Note: the PDK is modified. The flow below ran on IHP SG13G2 with a modified .lib file, in which the cells' delays, pin capacitances and power were randomly rescaled. The results are therefore not those of the original IHP SG13G2. The other PDK files (.lef, .gds, wire RC) are unchanged.

**src/rtl/d_cache_control_pkg.sv**
```systemverilog
// Shared types for the L1 data cache controller: FSM state encoding and address geometry.
// No logic; no latency; no backpressure.
// 2-way, 8-set, 16-byte-line cache: address = {tag[15:7], index[6:4], offset[3:0]}.
package d_cache_control_pkg;

  localparam int C_OFFSET_BITS = 4;
  localparam int C_INDEX_BITS  = 3;
  localparam int C_TAG_BITS    = 9;

  typedef logic [C_TAG_BITS+C_INDEX_BITS-1:0] lc3b_c_line_addr;

  typedef enum logic [1:0] {
    IDLE      = 2'd0,
    CHECK     = 2'd1,
    WRITEBACK = 2'd2,
    ALLOCATE  = 2'd3
  } d_cache_state_t;

  // Line-aligned byte address for a 12-bit line number.
  function automatic logic [15:0] line_to_addr(input lc3b_c_line_addr line);
    return {line, {C_OFFSET_BITS{1'b0}}};
  endfunction

endpackage

```
**src/rtl/d_cache_control_if.sv**
```systemverilog
// CPU-side and pmem-side request/response bundle of the data cache controller.
// No logic; no latency; requests are held by the requester until the matching resp pulse.
// slave = controller view, master = CPU + memory environment view.
interface d_cache_control_if;
  logic        mem_read;
  logic        mem_write;
  logic [15:0] mem_address;
  logic        mem_resp;
  logic        pmem_read;
  logic        pmem_write;
  logic [15:0] pmem_address;
  logic        pmem_resp;

  modport slave (
    input  mem_read, mem_write, mem_address, pmem_resp,
    output mem_resp, pmem_read, pmem_write, pmem_address
  );

  modport master (
    output mem_read, mem_write, mem_address, pmem_resp,
    input  mem_resp, pmem_read, pmem_write, pmem_address
  );
endinterface

```
**src/rtl/d_cache_control_perf_counters.sv**
```systemverilog
// Saturating hit/miss/writeback event counters, used only under D_CACHE_PERF_CNT_EN.
// Latency: count visible the cycle after the event; no backpressure (events never stall).
// perf_clr is synchronous and wins over a same-cycle increment.
module d_cache_perf_counters #(
  parameter int CNT_WIDTH = 16
) (
  input  logic                 clk,
  input  logic                 rst_n,
  input  logic                 perf_clr,
  input  logic                 hit_evt,
  input  logic                 miss_evt,
  input  logic                 wb_evt,
  output logic [CNT_WIDTH-1:0] hit_count,
  output logic [CNT_WIDTH-1:0] miss_count,
  output logic [CNT_WIDTH-1:0] wb_count
);

  localparam logic [CNT_WIDTH-1:0] CNT_MAX = '1;
  localparam logic [CNT_WIDTH-1:0] CNT_ONE = {{(CNT_WIDTH-1){1'b0}}, 1'b1};

  function automatic logic [CNT_WIDTH-1:0] sat_inc(input logic [CNT_WIDTH-1:0] v, input logic en);
    return (en && (v != CNT_MAX)) ? v + CNT_ONE : v;
  endfunction

  always_ff @(posedge clk or negedge rst_n) begin
    if (!rst_n) begin
      hit_count  <= '0;
      miss_count <= '0;
      wb_count   <= '0;
    end else if (perf_clr) begin
      hit_count  <= '0;
      miss_count <= '0;
      wb_count   <= '0;
    end else begin
      hit_count  <= sat_inc(hit_count, hit_evt);
      miss_count <= sat_inc(miss_count, miss_evt);
      wb_count   <= sat_inc(wb_count, wb_evt);
    end
  end

endmodule

```
**src/rtl/d_cache_control.sv**
```systemverilog
// Sequencing FSM for the 2-way write-back L1 D-cache: hit service, dirty writeback, line allocate.
// Latency: read/write hit resp 2nd cycle after request; miss adds pmem round trip(s). D_CACHE_PERF_CNT_EN adds counters.
// Backpressure: blocking, one outstanding CPU request; pmem requests held until pmem_resp.
module d_cache_control
  import d_cache_control_pkg::*;
#(
  parameter int CNT_WIDTH = 16
) (
  input  logic                  clk,
  input  logic                  rst_n,
  d_cache_control_if.slave      bus,
  input  logic                  hit,
  input  logic                  curr_way,
  input  logic                  lru_out,
  input  logic                  dirty0_out,
  input  logic                  dirty1_out,
  input  logic [C_TAG_BITS-1:0] pmem_tag,
  output logic                  ld_cache,
  output logic                  ld_lru,
  output logic                  ld_dirty0,
  output logic                  ld_dirty1,
  output logic                  dirty0_in,
  output logic                  dirty1_in,
  output logic                  writecachemux_sel,
  output logic                  data0mux_sel,
  output logic                  data1mux_sel,
  output logic                  ld_from_vic
`ifdef D_CACHE_PERF_CNT_EN
  ,
  input  logic                  perf_clr,
  output logic [CNT_WIDTH-1:0]  hit_count,
  output logic [CNT_WIDTH-1:0]  miss_count,
  output logic [CNT_WIDTH-1:0]  wb_count
`endif
);

  d_cache_state_t  state;
  logic            req;
  logic            is_write;
  logic            victim_dirty;
  lc3b_c_line_addr victim_line;
  lc3b_c_line_addr req_line;

  assign req          = bus.mem_read | bus.mem_write;
  assign is_write     = bus.mem_write;
  assign victim_dirty = lru_out ? dirty1_out : dirty0_out;
  assign victim_line  = {pmem_tag, bus.mem_address[6:4]};
  assign req_line     = bus.mem_address[15:4];
  assign ld_from_vic  = 1'b0;

  // A request dropped mid-miss lets the pmem transfer finish, then parks in IDLE.
  always_ff @(posedge clk or negedge rst_n) begin
    if (!rst_n) begin
      state <= IDLE;
    end else begin
      case (state)
        IDLE:      if (req) state <= CHECK;
        CHECK: begin
          if (!req || hit)       state <= IDLE;
          else if (victim_dirty) state <= WRITEBACK;
          else                   state <= ALLOCATE;
        end
        WRITEBACK: if (bus.pmem_resp) state <= req ? ALLOCATE : IDLE;
        ALLOCATE:  if (bus.pmem_resp) state <= req ? CHECK : IDLE;
        default:   state <= IDLE;
      endcase
    end
  end

  always_comb begin
    bus.mem_resp      = 1'b0;
    bus.pmem_read     = 1'b0;
    bus.pmem_write    = 1'b0;
    bus.pmem_address  = '0;
    ld_cache          = 1'b0;
    ld_lru            = 1'b0;
    ld_dirty0         = 1'b0;
    ld_dirty1         = 1'b0;
    dirty0_in         = 1'b0;
    dirty1_in         = 1'b0;
    writecachemux_sel = 1'b0;
    data0mux_sel      = 1'b0;
    data1mux_sel      = 1'b0;
    case (state)
      CHECK: begin
        if (req && hit) begin
          bus.mem_resp = 1'b1;
          ld_lru       = 1'b1;
          if (is_write) begin
            writecachemux_sel = 1'b1;
            if (curr_way) begin
              data1mux_sel = 1'b1;
              ld_dirty1    = 1'b1;
              dirty1_in    = 1'b1;
            end else begin
              data0mux_sel = 1'b1;
              ld_dirty0    = 1'b1;
              dirty0_in    = 1'b1;
            end
          end
        end
      end
      WRITEBACK: begin
        bus.pmem_write   = 1'b1;
        bus.pmem_address = line_to_addr(victim_line);
        if (bus.pmem_resp) begin
          ld_dirty0 = ~lru_out;
          ld_dirty1 = lru_out;
        end
      end
      ALLOCATE: begin
        bus.pmem_read    = 1'b1;
        bus.pmem_address = line_to_addr(req_line);
        if (bus.pmem_resp) begin
          ld_cache  = 1'b1;
          ld_dirty0 = ~lru_out;
          ld_dirty1 = lru_out;
        end
      end
      default: ;
    endcase
  end

`ifdef D_CACHE_PERF_CNT_EN
  logic hit_evt, miss_evt, wb_evt;

  assign hit_evt  = (state == CHECK) && req && hit;
  assign miss_evt = (state == CHECK) && req && !hit;
  assign wb_evt   = (state == WRITEBACK) && bus.pmem_resp;

  d_cache_perf_counters #(.CNT_WIDTH(CNT_WIDTH)) u_perf (
    .clk        (clk),
    .rst_n      (rst_n),
    .perf_clr   (perf_clr),
    .hit_evt    (hit_evt),
    .miss_evt   (miss_evt),
    .wb_evt     (wb_evt),
    .hit_count  (hit_count),
    .miss_count (miss_count),
    .wb_count   (wb_count)
  );
`endif

endmodule

```
**src/flat_wrapper.sv**
```systemverilog
// flat-port wrapper written by rule: the top's interface ports become plain ports
module d_cache_control_flat import d_cache_control_pkg::*;
#(
  parameter int CNT_WIDTH = 16
)
  (clk, rst_n, hit, curr_way, lru_out, dirty0_out, dirty1_out, pmem_tag, ld_cache, ld_lru, ld_dirty0, ld_dirty1, dirty0_in, dirty1_in, writecachemux_sel, data0mux_sel, data1mux_sel, ld_from_vic, bus_mem_read, bus_mem_write, bus_mem_address, bus_pmem_resp, bus_mem_resp, bus_pmem_read, bus_pmem_write, bus_pmem_address);
  d_cache_control_if bus_i ();
  input  logic clk;
  input  logic rst_n;
  input  logic hit;
  input  logic curr_way;
  input  logic lru_out;
  input  logic dirty0_out;
  input  logic dirty1_out;
  input  logic [C_TAG_BITS-1:0] pmem_tag;
  output logic ld_cache;
  output logic ld_lru;
  output logic ld_dirty0;
  output logic ld_dirty1;
  output logic dirty0_in;
  output logic dirty1_in;
  output logic writecachemux_sel;
  output logic data0mux_sel;
  output logic data1mux_sel;
  output logic ld_from_vic;
  input wire logic [$bits(bus_i.mem_read)-1:0] bus_mem_read;
  input wire logic [$bits(bus_i.mem_write)-1:0] bus_mem_write;
  input wire logic [$bits(bus_i.mem_address)-1:0] bus_mem_address;
  input wire logic [$bits(bus_i.pmem_resp)-1:0] bus_pmem_resp;
  output wire logic [$bits(bus_i.mem_resp)-1:0] bus_mem_resp;
  output wire logic [$bits(bus_i.pmem_read)-1:0] bus_pmem_read;
  output wire logic [$bits(bus_i.pmem_write)-1:0] bus_pmem_write;
  output wire logic [$bits(bus_i.pmem_address)-1:0] bus_pmem_address;
  assign bus_i.mem_read = bus_mem_read;
  assign bus_i.mem_write = bus_mem_write;
  assign bus_i.mem_address = bus_mem_address;
  assign bus_i.pmem_resp = bus_pmem_resp;
  assign bus_mem_resp = bus_i.mem_resp;
  assign bus_pmem_read = bus_i.pmem_read;
  assign bus_pmem_write = bus_i.pmem_write;
  assign bus_pmem_address = bus_i.pmem_address;
  d_cache_control #(.CNT_WIDTH(CNT_WIDTH)) u_core (.clk(clk), .rst_n(rst_n), .bus(bus_i), .hit(hit), .curr_way(curr_way), .lru_out(lru_out), .dirty0_out(dirty0_out), .dirty1_out(dirty1_out), .pmem_tag(pmem_tag), .ld_cache(ld_cache), .ld_lru(ld_lru), .ld_dirty0(ld_dirty0), .ld_dirty1(ld_dirty1), .dirty0_in(dirty0_in), .dirty1_in(dirty1_in), .writecachemux_sel(writecachemux_sel), .data0mux_sel(data0mux_sel), .data1mux_sel(data1mux_sel), .ld_from_vic(ld_from_vic));
endmodule
```
**config.mk**
```make
export PLATFORM = ihp-sg13g2
export DESIGN_NAME = d_cache_control_flat
export DESIGN_NICKNAME = d
export VERILOG_FILES = /design/src/rtl/d_cache_control_pkg.sv /design/src/rtl/d_cache_control_if.sv /design/src/rtl/d_cache_control_perf_counters.sv /design/src/rtl/d_cache_control.sv /design/src/flat_wrapper.sv
export SDC_FILE = /design/constraint.sdc
export NUM_CORES = 1
export LEC_CHECK = 0
export ABC_CLOCK_PERIOD_IN_PS = 2250
export BUFFER_PORTS_ARGS = -buffer_cell sg13g2_buf_2
export CAP_MARGIN = 10
export CORE_AREA = 22 22 85 88
export CTS_CLUSTER_DIAMETER = 80
export DETAILED_ROUTE_END_ITERATION = 10
export DIE_AREA = 0 0 107 110
export LIB_FILES = /design/modified/sg13g2_stdcell_typ_1p20V_25C.lib
export SLEW_MARGIN = 20
export SYNTH_ARGS = -nofsm -noshare
export SYNTH_HDL_FRONTEND = slang
export SYNTH_HIERARCHICAL = 1
export SYNTH_SLANG_ARGS = --single-unit
```
**constraint.sdc**
```tcl
create_clock -name clk -period 2.25 [get_ports clk]
set_input_delay 0.225 -clock clk [delete_from_list [all_inputs] [get_ports clk]]
set_output_delay 0.225 -clock clk [all_outputs]
set_load 0.01 [all_outputs]
```
**ihp-sg13g2_excerpts/config.mk**
```make
# Excerpt of ihp-sg13g2/config.mk
# A value set with ?= is a default, which the design's own settings replace.
export DONT_USE_CELLS += \
sg13g2_lgcp_1 \
sg13g2_sighold \
sg13g2_slgcp_1 \
sg13g2_dfrbp_2
export MIN_ROUTING_LAYER    ?= Metal2
export MAX_ROUTING_LAYER    ?= Metal5
```
**ihp-sg13g2_excerpts/tech.lef**
```lef
# Excerpt of ihp-sg13g2/lef/sg13g2_tech.lef
LAYER Metal2
  TYPE ROUTING ;
  DIRECTION VERTICAL ;
  PITCH 0.48 ;
  WIDTH 0.20 ;
END Metal2
LAYER Metal3
  TYPE ROUTING ;
  DIRECTION HORIZONTAL ;
  PITCH 0.42 ;
  WIDTH 0.20 ;
END Metal3
LAYER Metal4
  TYPE ROUTING ;
  DIRECTION VERTICAL ;
  PITCH 0.48 ;
  WIDTH 0.20 ;
END Metal4
LAYER Metal5
  TYPE ROUTING ;
  DIRECTION HORIZONTAL ;
  PITCH 0.42 ;
  WIDTH 0.20 ;
END Metal5
# Excerpt of ihp-sg13g2/lef/sg13g2_stdcell.lef
SITE CoreSite
  CLASS CORE ;
  SIZE 0.48 BY 3.78 ;
END CoreSite
```
**ihp-sg13g2_excerpts/setRC.tcl**
```tcl
# Excerpt of ihp-sg13g2/setRC.tcl
# kohm/um and pF/um, for estimates until the routed wires are extracted.
set_layer_rc -layer Metal2 -resistance 2.53519E-03 -capacitance 1.69121E-04
set_layer_rc -layer Metal3 -resistance 1.54329E-03 -capacitance 1.82832E-04
set_layer_rc -layer Metal4 -resistance 6.31424E-04 -capacitance 1.66454E-04
set_layer_rc -layer Metal5 -resistance 6.84051E-04 -capacitance 8.57431E-05
set_wire_rc -signal -resistance 2.07259E-03 -capacitance 1.73072E-04
set_wire_rc -clock -resistance 2.48603E-03 -capacitance 1.44812E-04
```
**ihp-sg13g2_excerpts/modified/cells.lib**
```liberty
/* Modified .lib (not the original IHP SG13G2 values) */
/* Excerpt of the modified library that the flow read. Cells: for some kinds of gate, the type with
   the most total area after synthesis of run 1. It also covers part of the worst setup path after
   synthesis of run 1. Delay tables are given for some arcs of that path, cut to the rows and
   columns near its slews and loads. The other tables are samples, cut to their first index points.
   Everything else is left out. */
/* /design/modified/sg13g2_stdcell_typ_1p20V_25C.lib (modified) */
library (sg13g2_stdcell_typ_1p20V_25C) {
  delay_model : table_lookup;
  capacitive_load_unit (1,pf);
  leakage_power_unit : "1pW";
  time_unit : "1ns";
  voltage_unit : "1V";
  nom_voltage : 1.2;
  power_lut_template (POWER_7x7ds1) {
    variable_1 : input_transition_time;
    variable_2 : total_output_net_capacitance;
  }
  lu_table_template (TIMING_DELAY_7x7ds1) {
    variable_1 : input_net_transition;
    variable_2 : total_output_net_capacitance;
  }
  power_lut_template (passive_POWER_7x1ds1) {
    variable_1 : input_transition_time;
  }
  cell (sg13g2_a221oi_1) {
    area : 14.5152;
    cell_leakage_power : 135.756;
    pin (Y) {
      direction : "output";
      function : "!((A1*A2)+(B1*B2)+C1)";
      max_capacitance : 0.3;
      timing () {
        related_pin : "A1";
        timing_sense : negative_unate;
        timing_type : combinational;
        cell_rise (TIMING_DELAY_7x7ds1) {
          index_1 ("0.0186, 0.0966");
          index_2 ("0.001, 0.0234");
          values ( \
            "0.148438, 0.427216", \
            "0.18784, 0.469542" \
          );
        }
      }
    }
    pin (A1) {
      direction : "input";
      capacitance : 0.00373785;
    }
    pin (A2) {
      direction : "input";
      capacitance : 0.00378311;
    }
    pin (B1) {
      direction : "input";
      capacitance : 0.00368491;
    }
    pin (B2) {
      direction : "input";
      capacitance : 0.00380594;
    }
    pin (C1) {
      direction : "input";
      capacitance : 0.00359843;
    }
  }
  cell (sg13g2_and2_1) {
    area : 9.072;
    cell_leakage_power : 167.884;
    pin (X) {
      direction : "output";
      function : "(A*B)";
      max_capacitance : 0.3;
      timing () {
        related_pin : "A";
        timing_sense : positive_unate;
        timing_type : combinational;
        cell_rise (TIMING_DELAY_7x7ds1) {
          index_1 ("0.0186, 0.0966");
          index_2 ("0.001, 0.0234");
          values ( \
            "0.0775681, 0.158046", \
            "0.11523, 0.196847" \
          );
        }
      }
      internal_power () {
        related_pin : "B";
        rise_power (POWER_7x7ds1) {
          index_1 ("0.0186, 0.0966, 0.174");
          index_2 ("0.001, 0.0234");
          values ( \
            "0.0123167, 0.0129511", \
            "0.0119281, 0.012496", \
            "0.0118574, 0.0123307" \
          );
        }
      }
    }
    pin (A) {
      direction : "input";
      capacitance : 0.0029748;
    }
    pin (B) {
      direction : "input";
      capacitance : 0.00296726;
    }
  }
  cell (sg13g2_buf_1) {
    area : 7.2576;
    cell_leakage_power : 80.5314;
    pin (X) {
      direction : "output";
      function : "A";
      max_capacitance : 0.3;
      timing () {
        related_pin : "A";
        timing_sense : positive_unate;
        timing_type : combinational;
        cell_rise (TIMING_DELAY_7x7ds1) {
          index_1 ("0.0966, 0.174, 0.3294");
          index_2 ("0.001, 0.0234");
          values ( \
            "0.0954204, 0.171612", \
            "0.119356, 0.196396", \
            "0.152844, 0.23311" \
          );
        }
      }
    }
    pin (A) {
      direction : "input";
      capacitance : 0.00219549;
    }
  }
  cell (sg13g2_buf_8) {
    area : 23.5872;
    pin (X) {
      direction : "output";
      function : "A";
      max_capacitance : 2.4;
      timing () {
        related_pin : "A";
        timing_sense : positive_unate;
        timing_type : combinational;
        cell_rise (TIMING_DELAY_7x7ds1) {
          index_1 ("0.0186, 0.0966, 0.174");
          index_2 ("0.001, 0.1872");
          values ( \
            "0.064251, 0.148018", \
            "0.10773, 0.192849", \
            "0.136017, 0.223394" \
          );
        }
      }
    }
    pin (A) {
      direction : "input";
      capacitance : 0.00830881;
    }
  }
  cell (sg13g2_dfrbpq_1) {
    area : 48.9888;
    cell_leakage_power : 699.407;
    pin (Q) {
      direction : "output";
      function : "IQ";
      max_capacitance : 0.3;
      timing () {
        related_pin : "CLK";
        timing_sense : non_unate;
        timing_type : rising_edge;
        cell_rise (TIMING_DELAY_7x7ds1) {
          index_1 ("0.0186, 0.0966, 0.174");
          index_2 ("0.001, 0.0234");
          values ( \
            "0.151623, 0.214909", \
            "0.188067, 0.251911", \
            "0.212965, 0.276693" \
          );
        }
      }
    }
    pin (CLK) {
      direction : "input";
      capacitance : 0.00288047;
      internal_power () {
        rise_power (passive_POWER_7x1ds1) {
          index_1 ("0.0186, 0.0966, 0.174");
          values ( \
            "0.0192214, 0.0185493, 0.0185952" \
          );
        }
      }
    }
    pin (D) {
      direction : "input";
      capacitance : 0.0014764;
    }
    pin (RESET_B) {
      direction : "input";
      capacitance : 0.00529013;
    }
    ff (IQ,IQN) {
      clear : "RESET_B'";
      clocked_on : "CLK";
      next_state : "D";
    }
  }
  cell (sg13g2_inv_1) {
    area : 5.4432;
    cell_leakage_power : 39.692;
    pin (Y) {
      direction : "output";
      function : "!(A)";
      max_capacitance : 0.3;
      timing () {
        related_pin : "A";
        timing_sense : negative_unate;
        timing_type : combinational;
        cell_rise (TIMING_DELAY_7x7ds1) {
          index_1 ("0.0186, 0.0966");
          index_2 ("0.001, 0.0234");
          values ( \
            "0.0326979, 0.134986", \
            "0.0633351, 0.202533" \
          );
        }
      }
    }
    pin (A) {
      direction : "input";
      capacitance : 0.00283878;
    }
  }
  cell (sg13g2_mux2_1) {
    area : 18.144;
    cell_leakage_power : 248.802;
    pin (X) {
      direction : "output";
      function : "(!S*A0)+(S*A1)";
      max_capacitance : 0.3;
      timing () {
        related_pin : "A0";
        timing_sense : positive_unate;
        timing_type : combinational;
        cell_rise (TIMING_DELAY_7x7ds1) {
          index_1 ("0.0186, 0.0966, 0.174");
          index_2 ("0.001, 0.0234");
          values ( \
            "0.120532, 0.228273", \
            "0.174713, 0.282962", \
            "0.211583, 0.321194" \
          );
        }
      }
      internal_power () {
        related_pin : "S";
        rise_power (POWER_7x7ds1) {
          index_1 ("0.0186, 0.0966, 0.174");
          index_2 ("0.001, 0.0234, 0.039");
          values ( \
            "0.0126167, 0.0131457, 0.013184", \
            "0.0124897, 0.012992, 0.0130731", \
            "0.0124464, 0.0128502, 0.0129358" \
          );
        }
      }
    }
    pin (A0) {
      direction : "input";
      capacitance : 0.00280836;
    }
    pin (A1) {
      direction : "input";
      capacitance : 0.00291346;
    }
    pin (S) {
      direction : "input";
      capacitance : 0.00510081;
    }
  }
  cell (sg13g2_nand3_1) {
    area : 9.072;
    cell_leakage_power : 73.2352;
    pin (Y) {
      direction : "output";
      function : "!(A*B*C)";
      max_capacitance : 0.3;
      timing () {
        related_pin : "C";
        timing_sense : negative_unate;
        timing_type : combinational;
        cell_fall (TIMING_DELAY_7x7ds1) {
          index_1 ("0.0186, 0.0966");
          index_2 ("0.001, 0.0234");
          values ( \
            "0.0965854, 0.325347", \
            "0.140089, 0.378159" \
          );
        }
      }
    }
    pin (A) {
      direction : "input";
      capacitance : 0.00385889;
    }
    pin (B) {
      direction : "input";
      capacitance : 0.00403272;
    }
    pin (C) {
      direction : "input";
      capacitance : 0.00399209;
    }
  }
  cell (sg13g2_nor2_1) {
    area : 7.2576;
    cell_leakage_power : 61.3634;
    pin (Y) {
      direction : "output";
      function : "!(A+B)";
      max_capacitance : 0.3;
      timing () {
        related_pin : "B";
        timing_sense : negative_unate;
        timing_type : combinational;
        cell_rise (TIMING_DELAY_7x7ds1) {
          index_1 ("0.174, 0.3294");
          index_2 ("0.001, 0.0234");
          values ( \
            "0.0777416, 0.260094", \
            "0.0962903, 0.324353" \
          );
        }
      }
    }
    pin (A) {
      direction : "input";
      capacitance : 0.00428736;
    }
    pin (B) {
      direction : "input";
      capacitance : 0.00411587;
    }
  }
  cell (sg13g2_nor2b_2) {
    area : 12.7008;
    pin (Y) {
      direction : "output";
      function : "!(A+!B_N)";
      max_capacitance : 0.6;
      timing () {
        related_pin : "B_N";
        timing_sense : positive_unate;
        timing_type : combinational;
        cell_rise (TIMING_DELAY_7x7ds1) {
          index_1 ("0.0186, 0.0966");
          index_2 ("0.001, 0.0468");
          values ( \
            "0.086413, 0.23538", \
            "0.128242, 0.27734" \
          );
        }
      }
    }
    pin (A) {
      direction : "input";
      capacitance : 0.00799703;
    }
    pin (B_N) {
      direction : "input";
      capacitance : 0.00377946;
    }
  }
  cell (sg13g2_o21ai_1) {
    area : 9.072;
    cell_leakage_power : 136.771;
    pin (Y) {
      direction : "output";
      function : "!((A1+A2)*B1)";
      max_capacitance : 0.3;
      timing () {
        related_pin : "A1";
        timing_sense : negative_unate;
        timing_type : combinational;
        cell_rise (TIMING_DELAY_7x7ds1) {
          index_1 ("0.0186, 0.0966");
          index_2 ("0.001, 0.0234, 0.039");
          values ( \
            "0.0768677, 0.257171, 0.380632", \
            "0.109651, 0.294437, 0.418223" \
          );
        }
      }
    }
    pin (A1) {
      direction : "input";
      capacitance : 0.00404586;
    }
    pin (A2) {
      direction : "input";
      capacitance : 0.00400872;
    }
    pin (B1) {
      direction : "input";
      capacitance : 0.00385156;
    }
  }
  cell (sg13g2_or3_1) {
    area : 12.7008;
    cell_leakage_power : 110.95;
    pin (X) {
      direction : "output";
      function : "(A+B+C)";
      max_capacitance : 0.3;
      timing () {
        related_pin : "A";
        timing_sense : positive_unate;
        timing_type : combinational;
        cell_rise (TIMING_DELAY_7x7ds1) {
          index_1 ("0.0186, 0.0966");
          index_2 ("0.001, 0.0234, 0.039");
          values ( \
            "0.119429, 0.244564, 0.325428", \
            "0.195068, 0.320932, 0.401722" \
          );
        }
      }
    }
    pin (A) {
      direction : "input";
      capacitance : 0.0033725;
    }
    pin (B) {
      direction : "input";
      capacitance : 0.00328592;
    }
    pin (C) {
      direction : "input";
      capacitance : 0.003124;
    }
  }
  cell (sg13g2_tielo) {
    area : 7.2576;
    cell_leakage_power : 52.0632;
    pin (L_LO) {
      direction : "output";
      function : "0";
    }
  }
}
```
# results with the modified .lib
# [Word-level counts from Yosys, hierarchy flattened]
# Cells that the tools add are included.
[totals] ff_bits=2 latchBits=0 ramBits=0 romBits=0 output_inout_bits=29 mem_count=0
[classes] add_sub_neg=0 mul=0 div=0 order_cmp=0 n_eq_ne=6 shifts=0 muxes=31 bitwise_logic=2 n_reduce_logical=6
[ops] cell="16-bit one-hot mux with 2 select lines" n=1
[ops] cell="1-bit 2-to-1 mux" n=22
[ops] cell="2-bit 2-to-1 mux" n=5
[ops] cell="2-bit one-hot mux with 4 select lines" n=1
[ops] cell="2-bit equality test, second input constant" n=2
[ops] cell="2-bit != test, second input constant" n=2
[ops] cell="1-bit one-hot mux with 2 select lines" n=2
[ops] cell="3-bit AND reduction" n=1
[ops] cell="2-bit by 1-bit equality test with 1-bit output, second input constant" n=1
[ops] cell="2-bit zero test" n=1
[ops] cell="2-bit by 1-bit != test with 1-bit output, second input constant" n=1
[ops] cell="2-bit OR reduction" n=1
[ops] cell="1-bit logical AND" n=1
[ops] cell="1-bit zero test" n=1
[ops] cell="1-bit logical OR" n=1
[ops] cell="1-bit inverter" n=1
[ops] cell="1-bit OR" n=1

# [Longest topological paths before layout]
# Gate-level depths: netlist of run 1.
[depth] ltp_word=5 depth_mapped=5 ltp_nobuf=3

# [Least setup slack after synthesis of run 1]
# No wires, ideal clock.
[synth_path] path_type="reg-to-output" from="reg u_core.state[0]" to="out dirty0_in" arrival_time_ns=1.046 t_required_ns=2.025 setup_slack_ns=0.979 path_stages_with_launch=6 cell_sequence="dfrbpq_1 buf_8 nor2b_2 nand3_1 nor2_1 buf_1"
[synth_between] elab_chain_cells=2
[synth_rtl] element="from (decl)" line="d_cache_control.sv:37" text="d_cache_state_t state;"
[synth_rtl] element="from (signal assigned)" line="d_cache_control.sv:63" text="WRITEBACK: if (bus.pmem_resp) state <= req ? ALLOCATE : IDLE;"
[synth_rtl] element="from (signal assigned)" line="d_cache_control.sv:64" text="ALLOCATE: if (bus.pmem_resp) state <= req ? CHECK : IDLE;"
[synth_rtl] element="2-bit by 1-bit equality test with 1-bit output"
[synth_rtl] element="1-bit 2-to-1 mux"
[synth_rtl] element="to (decl)" line="flat_wrapper.sv:20" text="output logic dirty0_in;"
# No other way between the ends.

# [Worst setup path in the final report of run 1]
[layout_path] from="reg u_core.state[0]" to="out dirty1_in"
[layout_between] elab_chain_cells=2
[layout_rtl] element="2-bit by 1-bit equality test with 1-bit output" line="d_cache_control.sv:84" text="case (state)"
[layout_rtl] element="1-bit 2-to-1 mux" line="d_cache_control.sv:84"
[layout_rtl] element="to (decl)" line="flat_wrapper.sv:21" text="output logic dirty1_in;"
# No other way between the ends.

# [Use of the excerpt's cells after synthesis of run 1]
[synth_cells_by_type] cell="mux2_1" n=10 area_um2=181.4
[synth_cells_by_type] cell="and2_1" n=13 area_um2=117.9
[synth_cells_by_type] cell="dfrbpq_1" n=2 area_um2=98.0
[synth_cells_by_type] cell="buf_1" n=10 area_um2=72.6
[synth_cells_by_type] cell="o21ai_1" n=3 area_um2=27.2
[synth_cells_by_type] cell="buf_8" n=1 area_um2=23.6
[synth_cells_by_type] cell="nor2_1" n=3 area_um2=21.8
[synth_cells_by_type] cell="nand3_1" n=2 area_um2=18.1
[synth_cells_by_type] cell="inv_1" n=3 area_um2=16.3
[synth_cells_by_type] cell="a221oi_1" n=1 area_um2=14.5
[synth_cells_by_type] cell="nor2b_2" n=1 area_um2=12.7
[synth_cells_by_type] cell="or3_1" n=1 area_um2=12.7
[synth_cells_by_type] cell="tielo" n=1 area_um2=7.3
[synth_cells_by_type] cell="types not in the excerpt (9)" n=10 area_um2=107.0
[synth_cells_by_type] cell="total" n=61 area_um2=731.2

# [Cell delays on the worst setup path before layout of run 1]
# No wires, ideal clock.
[synth_path_start] path_type="reg-to-output" launch_clock_arrival_ns=0.0000
[synth_path_arcs] cell="dfrbpq_1" pins="CLK -> Q" edge_in_out="rise -> rise" in_slew_ns=0.0000 output_load_pF=0.0084 cell_delay_ns=0.1639 t_out_ns=0.1639
[synth_path_arcs] cell="buf_8" pins="A -> X" edge_in_out="rise -> rise" in_slew_ns=0.0444 output_load_pF=0.0322 cell_delay_ns=0.0927 t_out_ns=0.2566
[synth_path_arcs] cell="nor2b_2" pins="B_N -> Y" edge_in_out="rise -> rise" in_slew_ns=0.0351 output_load_pF=0.0110 cell_delay_ns=0.1279 t_out_ns=0.3845
[synth_path_arcs] cell="nand3_1" pins="C -> Y" edge_in_out="rise -> fall" in_slew_ns=0.0748 output_load_pF=0.0184 cell_delay_ns=0.3106 t_out_ns=0.6952
[synth_path_arcs] cell="nor2_1" pins="B -> Y" edge_in_out="fall -> rise" in_slew_ns=0.2918 output_load_pF=0.0122 cell_delay_ns=0.2005 t_out_ns=0.8957
[synth_path_arcs] cell="buf_1" pins="A -> X" edge_in_out="rise -> rise" in_slew_ns=0.1754 output_load_pF=0.0100 cell_delay_ns=0.1506 t_out_ns=1.0463
[synth_path_end] arrival_time_ns=1.0463 t_required_ns=2.0250 setup_slack_ns=0.9787

# results with the modified .lib
==> results of run 1 <==
-- report_power, final --
group          switching (mW)  internal [mW]
clock network          0.0132         0.0271
registers              0.0244          0.124
logic                   0.137          0.213
-- cell usage after synthesis --
cell / instances / share of area
or3_1: 1 / 0.017
buf_8: 1 / 0.032
o21ai_1: 3 / 0.037
a21o_1: 1 / 0.017
nand2b_1: 1 / 0.012
buf_2: 1 / 0.012
a21oi_1: 1 / 0.012
dfrbpq_1: 2 / 0.13
mux2_1: 10 / 0.25
nand3b_1: 1 / 0.017
inv_1: 3 / 0.022
nor2b_1: 1 / 0.012
and2_1: 13 / 0.16
nor4_1: 1 / 0.015
and3_1: 2 / 0.035
a221oi_1: 1 / 0.020
nor2_1: 3 / 0.030
buf_1: 10 / 0.099
or2_1: 1 / 0.012
tielo: 1 / 0.0099
nor2b_2: 1 / 0.017
nand3_1: 2 / 0.025
-- cell usage in the layout, fill, tap and decap left out, drive strengths merged --
master,netlist,final
o21ai,3,3
buf,12,61
dfrbpq,2,2
nand2b,1,1
and2,13,13
nor2b,2,2
tielo,1,5
and3,2,2
nand3b,1,1
nor2,3,3
a21o,1,1
inv,3,3
a221oi,1,1
or3,1,1
nor4,1,1
a21oi,1,1
nand3,2,2
or2,1,1
mux2,10,10
-- worst register-to-register path, stage by stage (launching register included) --
cell and delay [ps]:
dfrbpq_1 270, buf_1 200, inv_1 90, nor4_1 180, a21o_1 150
-- cells by family (layout without fill, tap and decap cells) --
kind of cell	after synthesis	after routing	share of synthesized area
AND/OR/NAND/NOR	27	27	0.355
buffers and inverters	15	64	0.166
multiplexers	10	10	0.248
AO/OA/AOI/OAI	6	6	0.0868
flip-flops	2	2	0.134
other	1	5	0.00993
-- cell type report --
cell class / count / share of cell area
timing repair buffer: 58 / 0.432
multi-input combinational: 43 / 0.420
sequential: 2 / 0.0816
tie: 5 / 0.0302
clock buffer: 3 / 0.0227
inverter: 3 / 0.0136
-- routing by layer --
metal / vias to the layer above / track usage
Metal4: 0 / 0
Metal2: 199 / 0.0976
Metal3: 0 / 0.0541
Metal1: 297 / -
Metal5: - / 0
-- worst max-delay path by stage --
stage	to	slack [ps]	depth (start not counted)
2_1_floorplan	dirty0_in	980	5
3_3_place_gp	ld_dirty1	880	4
3_5_place_dp	data1mux_sel	830	4
4_1_cts	data1mux_sel	660	4
5_1_grt	data1mux_sel	560	4
6_report	dirty1_in	680	4
==> flow_summary.json, run 1 <==
{
  "skew_ps": 0.882,
  "hold_buffers": 0,
  "ys.warnings.count": 4,
  "io_pins": 64,
  "postRouteAntennaNets": 0,
  "antenna_found_initial": 0,
  "dieHeight_um": 110,
  "grt_max_degree": 9,
  "worstMarginPinSlew_ps": 358,
  "grt_pass1_wl_mm": 4.49,
  "layout.cells.non_filler": 114,
  "wl_metal2_mm": 1.82,
  "largest_reg_flops": 2,
  "htree_levels": 1,
  "synth-seq-cells": 2,
  "fp.dieW_um": 107,
  "post_cts.repair.setup_buffers": 0,
  "vias": 496,
  "drive_gt1_frac": 0.509,
  "grt-ovfl-total": 0,
  "utilization": 0.297,
  "placed_area_um2": 1170,
  "largest_register": "u_core/state",
  "wl_metal3_mm": 1.34,
  "grt_pass1_vias": 577,
  "yosysSeqAreaShare": 0.134,
  "initialDrtViolationCount": 22,
  "routabilityCongestion": 0.578,
  "fillers": 291,
  "finalMaxSlewViolations": 0,
  "route.metal4.wl_um": 0,
  "pwr_density_cell_nw_per_um2": 449,
  "crit_buf_inv": 1,
  "timing.fmax_mhz": 639,
  "cpPeakStageDelay_ps": 380,
  "die_area_um2": 11800,
  "top_layer": "Metal3",
  "rows": 17,
  "finalPower_mw": 0.539,
  "wl_per_cell_um": 27.7,
  "critPathSlowestCell": "nand3_1",
  "nWellTaps": 0,
  "cap_violations": 0,
  "vdd_drop_max_uv": 991,
  "cts_tree": "done",
  "hold_viol_final": 0,
  "crit_chain": "nor2b_2 -> nand3_1 -> nor2_1 -> buf_2",
  "core_area_um2": 4040,
  "critPathTopFamily": "simple AND/OR/NAND/NOR gates",
  "p_leak_nw": 164,
  "path_class": "register to primary output",
  "r2r_slack_ps": 1240,
  "cts_buffer_depth": 2,
  "ctsResizeCount": 0,
  "drcViolationCount": 0,
  "via_per_inst": 4.35,
  "setup_ws_ps": 684,
  "initial_core_util": 0.181,
  "netlist_area_um2": 731,
  "start_kind": "register",
  "dpl.cell_count": 111,
  "cts_buffers": 3,
  "max_slew_margin": 0.857,
  "multi_input_area_um2": 504,
  "clock_sinks": 2,
  "antenna_cells": 0,
  "startpoint": "u_core/state[0]$_DFFE_PN0P_",
  "rr_endpoint": "u_core/state[1]$_DFFE_PN0P_",
  "ff_latch_area_um2": 98.0,
  "reg2regPathDepth": 4,
  "fin_area_um2": 1200,
  "status": "finished clean",
  "min-delay-path-class": "input port to asynchronous set/reset pin",
  "worstPathRequired_ps": 2030,
  "avgSynthCellArea_um2": 12.0,
  "area.growth.synth_to_final_pct": 64.3,
  "final.min_clock_period_ps": 1570,
  "endpoint_kind": "primary output",
  "cts_root_buf": "buf_2",
  "dpl_worst_slack_ps": 835,
  "worst_hold_slack_ps": 248,
  "nets": 151,
  "final.period_utilization": 0.696,
  "ys_types": 22,
  "wirelength_mm": 3.16,
  "setup_viol": 0,
  "grt_usage": 0.0368,
  "worstPathMaxFanout": 7,
  "rsz0062_at_grt": "false",
  "drv_fanout": 0,
  "clk_latency_ps": 150,
  "top_regs": "u_core/state x2",
  "dp_hpwl_mm": 2.87,
  "numPortBuffers": 54,
  "setup_tns_ps": 0,
  "clkTransAtPathRegs_ps": 30,
  "drt-pass1-iter-count": 3,
  "crit_arrival_ps": 1340,
  "rr_startpoint": "u_core/state[0]$_DFFE_PN0P_",
  "syn_inst": 61
}
Note: power is estimated with default switching activity, not from simulation.
==> inputs of run 2 (changes only) <==
ABC_AREA = 1   (was not set)
ABC_CLOCK_PERIOD_IN_PS = 1300   (was 2250)
clock period = 1.3 ns   (was 2.25 ns; I/O delays follow)
# results with the modified .lib
==> run 2 against run 1 <==
Combinational power is 62% higher. Non-clock buffer count rose by 7. Largest power group unchanged. Die area unchanged. First-iteration DRC count is 14% lower. Critical endpoint is now ld_dirty0. Clock power is 71% higher. Sequential share of layout area hardly changed.
==> flow_summary.json, run 2 <==
{
  "yosysSeqAreaShare": 0.144,
  "setup_tns_ps": 0,
  "grt_pass1_vias": 594,
  "netlist_area_um2": 682,
  "drive_gt1_frac": 0.534,
  "largest_register": "u_core/state",
  "cts_buffers": 3,
  "core_area_um2": 4040,
  "synth.most_common_cell": "inv_1",
  "critPathTopFamily": "simple AND/OR/NAND/NOR gates",
  "via_per_inst": 4.51,
  "area.growth.synth_to_final_pct": 83.0,
  "path_class": "register to primary output",
  "largest_reg_flops": 2,
  "grt-ovfl-total": 0,
  "htree_levels": 1,
  "cts_root_buf": "buf_2",
  "dieHeight_um": 110,
  "min-delay-path-class": "input port to asynchronous set/reset pin",
  "io_pins": 64,
  "top_regs": "u_core/state x2",
  "timing.fmax_mhz": 787,
  "ys.warnings.count": 4,
  "cap_violations": 0,
  "postRouteAntennaNets": 0,
  "vdd_drop_max_uv": 3910,
  "synth.top_cells.by_count": "inv_1 (18), a22oi_1 (9), buf_1 (8), nor2_1 (8), nor3_1 (5)",
  "synthTopCellsByArea": "dfrbpq_1 (14%), inv_1 (14%), a22oi_1 (14%), buf_1 (8.5%), nor2_1 (8.5%)",
  "utilization": 0.309,
  "final.period_utilization": 0.978,
  "wirelength_mm": 3.24,
  "numPortBuffers": 54,
  "placed_area_um2": 1140,
  "fp.dieW_um": 107,
  "skew_ps": 0.361,
  "grt_max_degree": 8,
  "max_slew_margin": 0.911,
  "rows": 17,
  "antenna_found_initial": 0,
  "endpoint_kind": "primary output",
  "yosys.area.top_type": "dfrbpq_1",
  "avgSynthCellArea_um2": 9.61,
  "setup_ws_ps": 29.0,
  "syn_inst": 71,
  "vias": 600,
  "p_leak_nw": 159,
  "nWellTaps": 0,
  "r2r_slack_ps": 280,
  "crit_arrival_ps": 1140,
  "grt_usage": 0.0360,
  "ys_types": 19,
  "status": "finished clean",
  "yosys.area.top_type_share": 0.144,
  "drt-pass1-iter-count": 4,
  "fin_area_um2": 1250,
  "cts_buffer_depth": 2,
  "worstPathMaxFanout": 5,
  "final_common_cell": "buf_2",
  "final.min_clock_period_ps": 1270,
  "hold_viol_final": 0,
  "setup_viol": 0,
  "cpPeakStageDelay_ps": 220,
  "worstMarginPinSlew_ps": 224,
  "clock_sinks": 2,
  "rsz0062_at_grt": "true",
  "critPathSlowestCell": "and3_2",
  "cts_tree": "done",
  "die_area_um2": 11800,
  "dp_hpwl_mm": 2.88,
  "layout.cells.non_filler": 133,
  "antenna_cells": 0,
  "clk_latency_ps": 150,
  "grt_pass1_wl_mm": 4.36,
  "synth-seq-cells": 2,
  "dpl.cell_count": 124,
  "finalMaxSlewViolations": 0,
  "drv_fanout": 0,
  "synth_top_flop_cell": "dfrbpq_1",
  "routabilityCongestion": 0.568,
  "pwr_density_cell_nw_per_um2": 714,
  "wl_per_cell_um": 24.3,
  "nets": 170,
  "dpl_worst_slack_ps": 89.1,
  "clkTransAtPathRegs_ps": 30,
  "layout_common_cells": "buf_2 (57), inv_1 (17), buf_1 (9), a22oi_1 (9), nor2_1 (6)",
  "crit_buf_inv": 3,
  "crit_chain": "inv_8 -> nor2_2 -> and3_2 -> and2_2 -> a21oi_1 -> inv_1 -> buf_2",
  "drcViolationCount": 0,
  "start_kind": "register",
  "worstPathRequired_ps": 1170,
  "initial_core_util": 0.169,
  "initialDrtViolationCount": 19
}
## run 2: cell count changes after synthesis, sizes merged, moves of 2 or more
cell	previous run	this run
a22oi	0	9
and2	13	2
buf	12	10
inv	3	20
mux2	10	0
nand3	2	0
nor2	3	9
nor2b	2	4
nor3	0	5
## run 2: what timing repair did
item	4_1_cts	5_1_grt
setup buffers	0	6
pin swaps	0	3
gates resized for setup	4	6
setup endpoints to repair	11	10
hold buffers	0	0
## run 2: final cells by class
type	instances	area [um^2]
Sequential cell	2	102
Timing Repair Buffer	65	584
Tie cell	5	36.3
Clock buffer	3	27.2
Inverter	20	129
Multi-Input combinational cell	38	370
Fill cell	304	2790
## run 2: cells by family (layout without fill, tap and decap cells)
group	count (synthesis)	in the layout	share of synthesized area
other cells	1	5	0.0106
compound gates	15	15	0.223
buf+inv	30	88	0.322
flops	2	2	0.144
simple gates	23	23	0.301
## run 2: path summary, 6_finish.rpt
kind | from | endpoint | depth (start not counted)
worst min-delay path | rst_n | u_core/state[1]$_DFFE_PN0P_ | 1
worst min register to register | u_core/state[0]$_DFFE_PN0P_ | u_core/state[1]$_DFFE_PN0P_ | 3
max in group asynchronous | rst_n | u_core/state[0]$_DFFE_PN0P_ | 1
min in group clk | bus_pmem_resp | u_core/state[1]$_DFFE_PN0P_ | 4
worst max register to register | u_core/state[0]$_DFFE_PN0P_ | u_core/state[0]$_DFFE_PN0P_ | 7
worst max-delay path | u_core/state[0]$_DFFE_PN0P_ | ld_dirty0 | 7
## run 2: report_power, final
group          switching (mW)  internal (mW)
Combinational           0.280          0.288
Sequential             0.0327          0.222
Clock                  0.0220         0.0469
## run 2: per-stage QoR
stage	hold slack (ps)	power, mW
after floorplan	224	0.561
after global placement	311	0.732
after detailed placement	312	0.747
after CTS	154	0.836
after global routing	147	0.946
final	156	0.892
## run 2: per-layer routing
metal   vias to the layer above  wire length [um]  GRT usage
Metal5                        -                 0          0
Metal4                        0                20          0
Metal3                        6              1440     0.0567
Metal2                      257              1780     0.0911
Metal1                      337                 -          -
==> inputs of run 3 (changes only) <==
SETUP_SLACK_MARGIN = 0.4   (was not set)
# results with the modified .lib
==> run 3 against run 2 <==
Cell count grew 6.8%. Critical endpoint unchanged. Total power is 11% higher. Flip-flop and latch count stayed put. Sequential share of layout area shrank 0.87 points. Hold slack lost 9.6 ps. Via count grew 1.5%.
==> flow_summary.json, run 3 (synthesis results as in run 2) <==
{
  "fin_area_um2": 1400,
  "grt.busiest_layer": "Metal2",
  "endpoint_kind": "primary output",
  "skew_ps": 4.47,
  "grt_pass1_vias": 665,
  "grt_use_metal4": 0,
  "top_regs": "u_core/state x2",
  "status": "finished clean",
  "grt_max_degree": 9,
  "nWellTaps": 0,
  "drt-pass1-iter-count": 4,
  "grt_use_metal2": 0.101,
  "path_class": "register to primary output",
  "cap_violations": 0,
  "startpoint": "u_core/state[0]$_DFFE_PN0P_",
  "routabilityCongestion": 0.586,
  "area.growth.synth_to_final_pct": 105,
  "crit_chain": "inv_8 -> nor2_2 -> and3_2 -> and2_2 -> a21oi_2 -> inv_2 -> buf_2",
  "final.min_clock_period_ps": 1150,
  "vdd_drop_max_uv": 6130,
  "dieHeight_um": 110,
  "grt_use_metal3": 0.0564,
  "final.period_utilization": 0.882,
  "wl_metal2_mm": 1.76,
  "rsz0062_at_grt": "true",
  "worstPathMaxFanout": 4,
  "initial_core_util": 0.169,
  "timing.fmax_mhz": 872,
  "htree_levels": 1,
  "fp.dieW_um": 107,
  "utilization": 0.346,
  "rr_startpoint": "u_core/state[0]$_DFFE_PN0P_",
  "cpPeakStageDelay_ps": 210,
  "start_kind": "register",
  "p_leak_nw": 151,
  "drv_fanout": 0,
  "setup_tns_ps": 0,
  "grt_pass1_wl_mm": 4.68,
  "clkTransAtPathRegs_ps": 30,
  "finalMaxSlewViolations": 0,
  "largest_reg_flops": 2,
  "nets": 178,
  "finalPower_mw": 0.993,
  "antenna_found_initial": 0,
  "numPortBuffers": 54,
  "io_pins": 64,
  "dpl.cell_count": 124,
  "placed_area_um2": 1160,
  "min-delay-path-class": "input port to asynchronous set/reset pin",
  "postRouteAntennaNets": 0,
  "via_per_inst": 4.29,
  "cts_tree": "done",
  "antenna_cells": 0,
  "rows": 17,
  "fillers": 302,
  "clock_sinks": 2,
  "drive_gt1_frac": 0.563,
  "core_area_um2": 4040,
  "vias": 609,
  "layout_common_cells": "buf_2 (58), inv_1 (15), buf_1 (14), a22oi_1 (9), nor2_1 (6)",
  "dp_hpwl_mm": 2.95,
  "pwr_density_cell_nw_per_um2": 711,
  "grt_usage": 0.0381,
  "crit_arrival_ps": 1020,
  "worstMarginPinSlew_ps": 229,
  "cts_buffer_depth": 2,
  "max_slew_margin": 0.909,
  "grt-ovfl-total": 0,
  "wirelength_mm": 3.34,
  "wl_per_cell_um": 23.5,
  "cts_buffers": 3,
  "wl_metal3_mm": 1.59,
  "setup_viol": 0,
  "worstPathRequired_ps": 1170,
  "initialDrtViolationCount": 37,
  "die_area_um2": 11800,
  "route.metal4.wl_um": 3,
  "cts_root_buf": "buf_2",
  "largest_register": "u_core/state",
  "clk_latency_ps": 160,
  "drcViolationCount": 0,
  "layout.cells.non_filler": 142,
  "hold_viol_final": 0,
  "final_common_cell": "buf_2",
  "critPathSlowestCell": "dfrbpq_2"
}
run 3: changes by cell type in the layout (fill, tap and decap cells not counted), moves of 2 or more:
cell and delta:
buf_1 +5, buf_8 +4, inv_1 -2, inv_2 +2, nor3_1 -2, nor3_2 +2
run 3: worst paths after layout:
check | to | slack [ps] | depth (start not counted)
worst min register to register | u_core/state[1]$_DFFE_PN0P_ | 580 | 5
worst max-delay path | ld_dirty0 | 150 | 7
worst max register to register | u_core/state[1]$_DFFE_PN0P_ | 330 | 7
min in group clk | u_core/state[1]$_DFFE_PN0P_ | 230 | 4
worst min-delay path | u_core/state[1]$_DFFE_PN0P_ | 150 | 1
max in group asynchronous | u_core/state[0]$_DFFE_PN0P_ | 1130 | 1
run 3: final cells by class:
cell class              instances  area, um^2  share of cell area
tie cells                       5        36.3              0.0260
inverters                      20         132              0.0948
multi-input cells              38         390               0.279
repair buffers                 73         702               0.503
flip-flops and latches          2         102              0.0727
clock buffers                   4        34.5              0.0247
run 3: timing repair:
action / in CTS / in global routing
setup buffers: 12 / 2
endpoints found under the setup margin: 26 / 24
pin swaps: 6 / 0
hold buffers: 0 / 0
resized for setup: 16 / 4
hold endpoints to repair: 0 / 0
run 3: stage by stage:
step / hold slack, ps / worst slack, ps
4_1_cts: 144 / 154
2_1_floorplan: 224 / 310
5_1_grt: 139 / 103
3_5_place_dp: 310 / 89.1
6_report: 146 / 153
3_3_place_gp: 311 / 153
run 3: critical path, delay by kind of cell (launching register included):
| kind | cells | cell delay (ps) |
|---|---|---|
| simple gates | 3 | 390 |
| buf+inv | 3 | 220 |
| compound gates | 1 | 50 |
| flops | 1 | 210 |
run 3: power by group:
group,total [mW],switching [mW],internal (mW)
sequential,0.247,0.0254,0.221
combinational,0.663,0.309,0.355
clock,0.0827,0.0265,0.0561
run 3: routing by layer:
layer,vias up,part of all wire
Metal5,-,0
Metal2,255,0.52
Metal4,0,0.00090
Metal1,352,-
Metal3,2,0.47
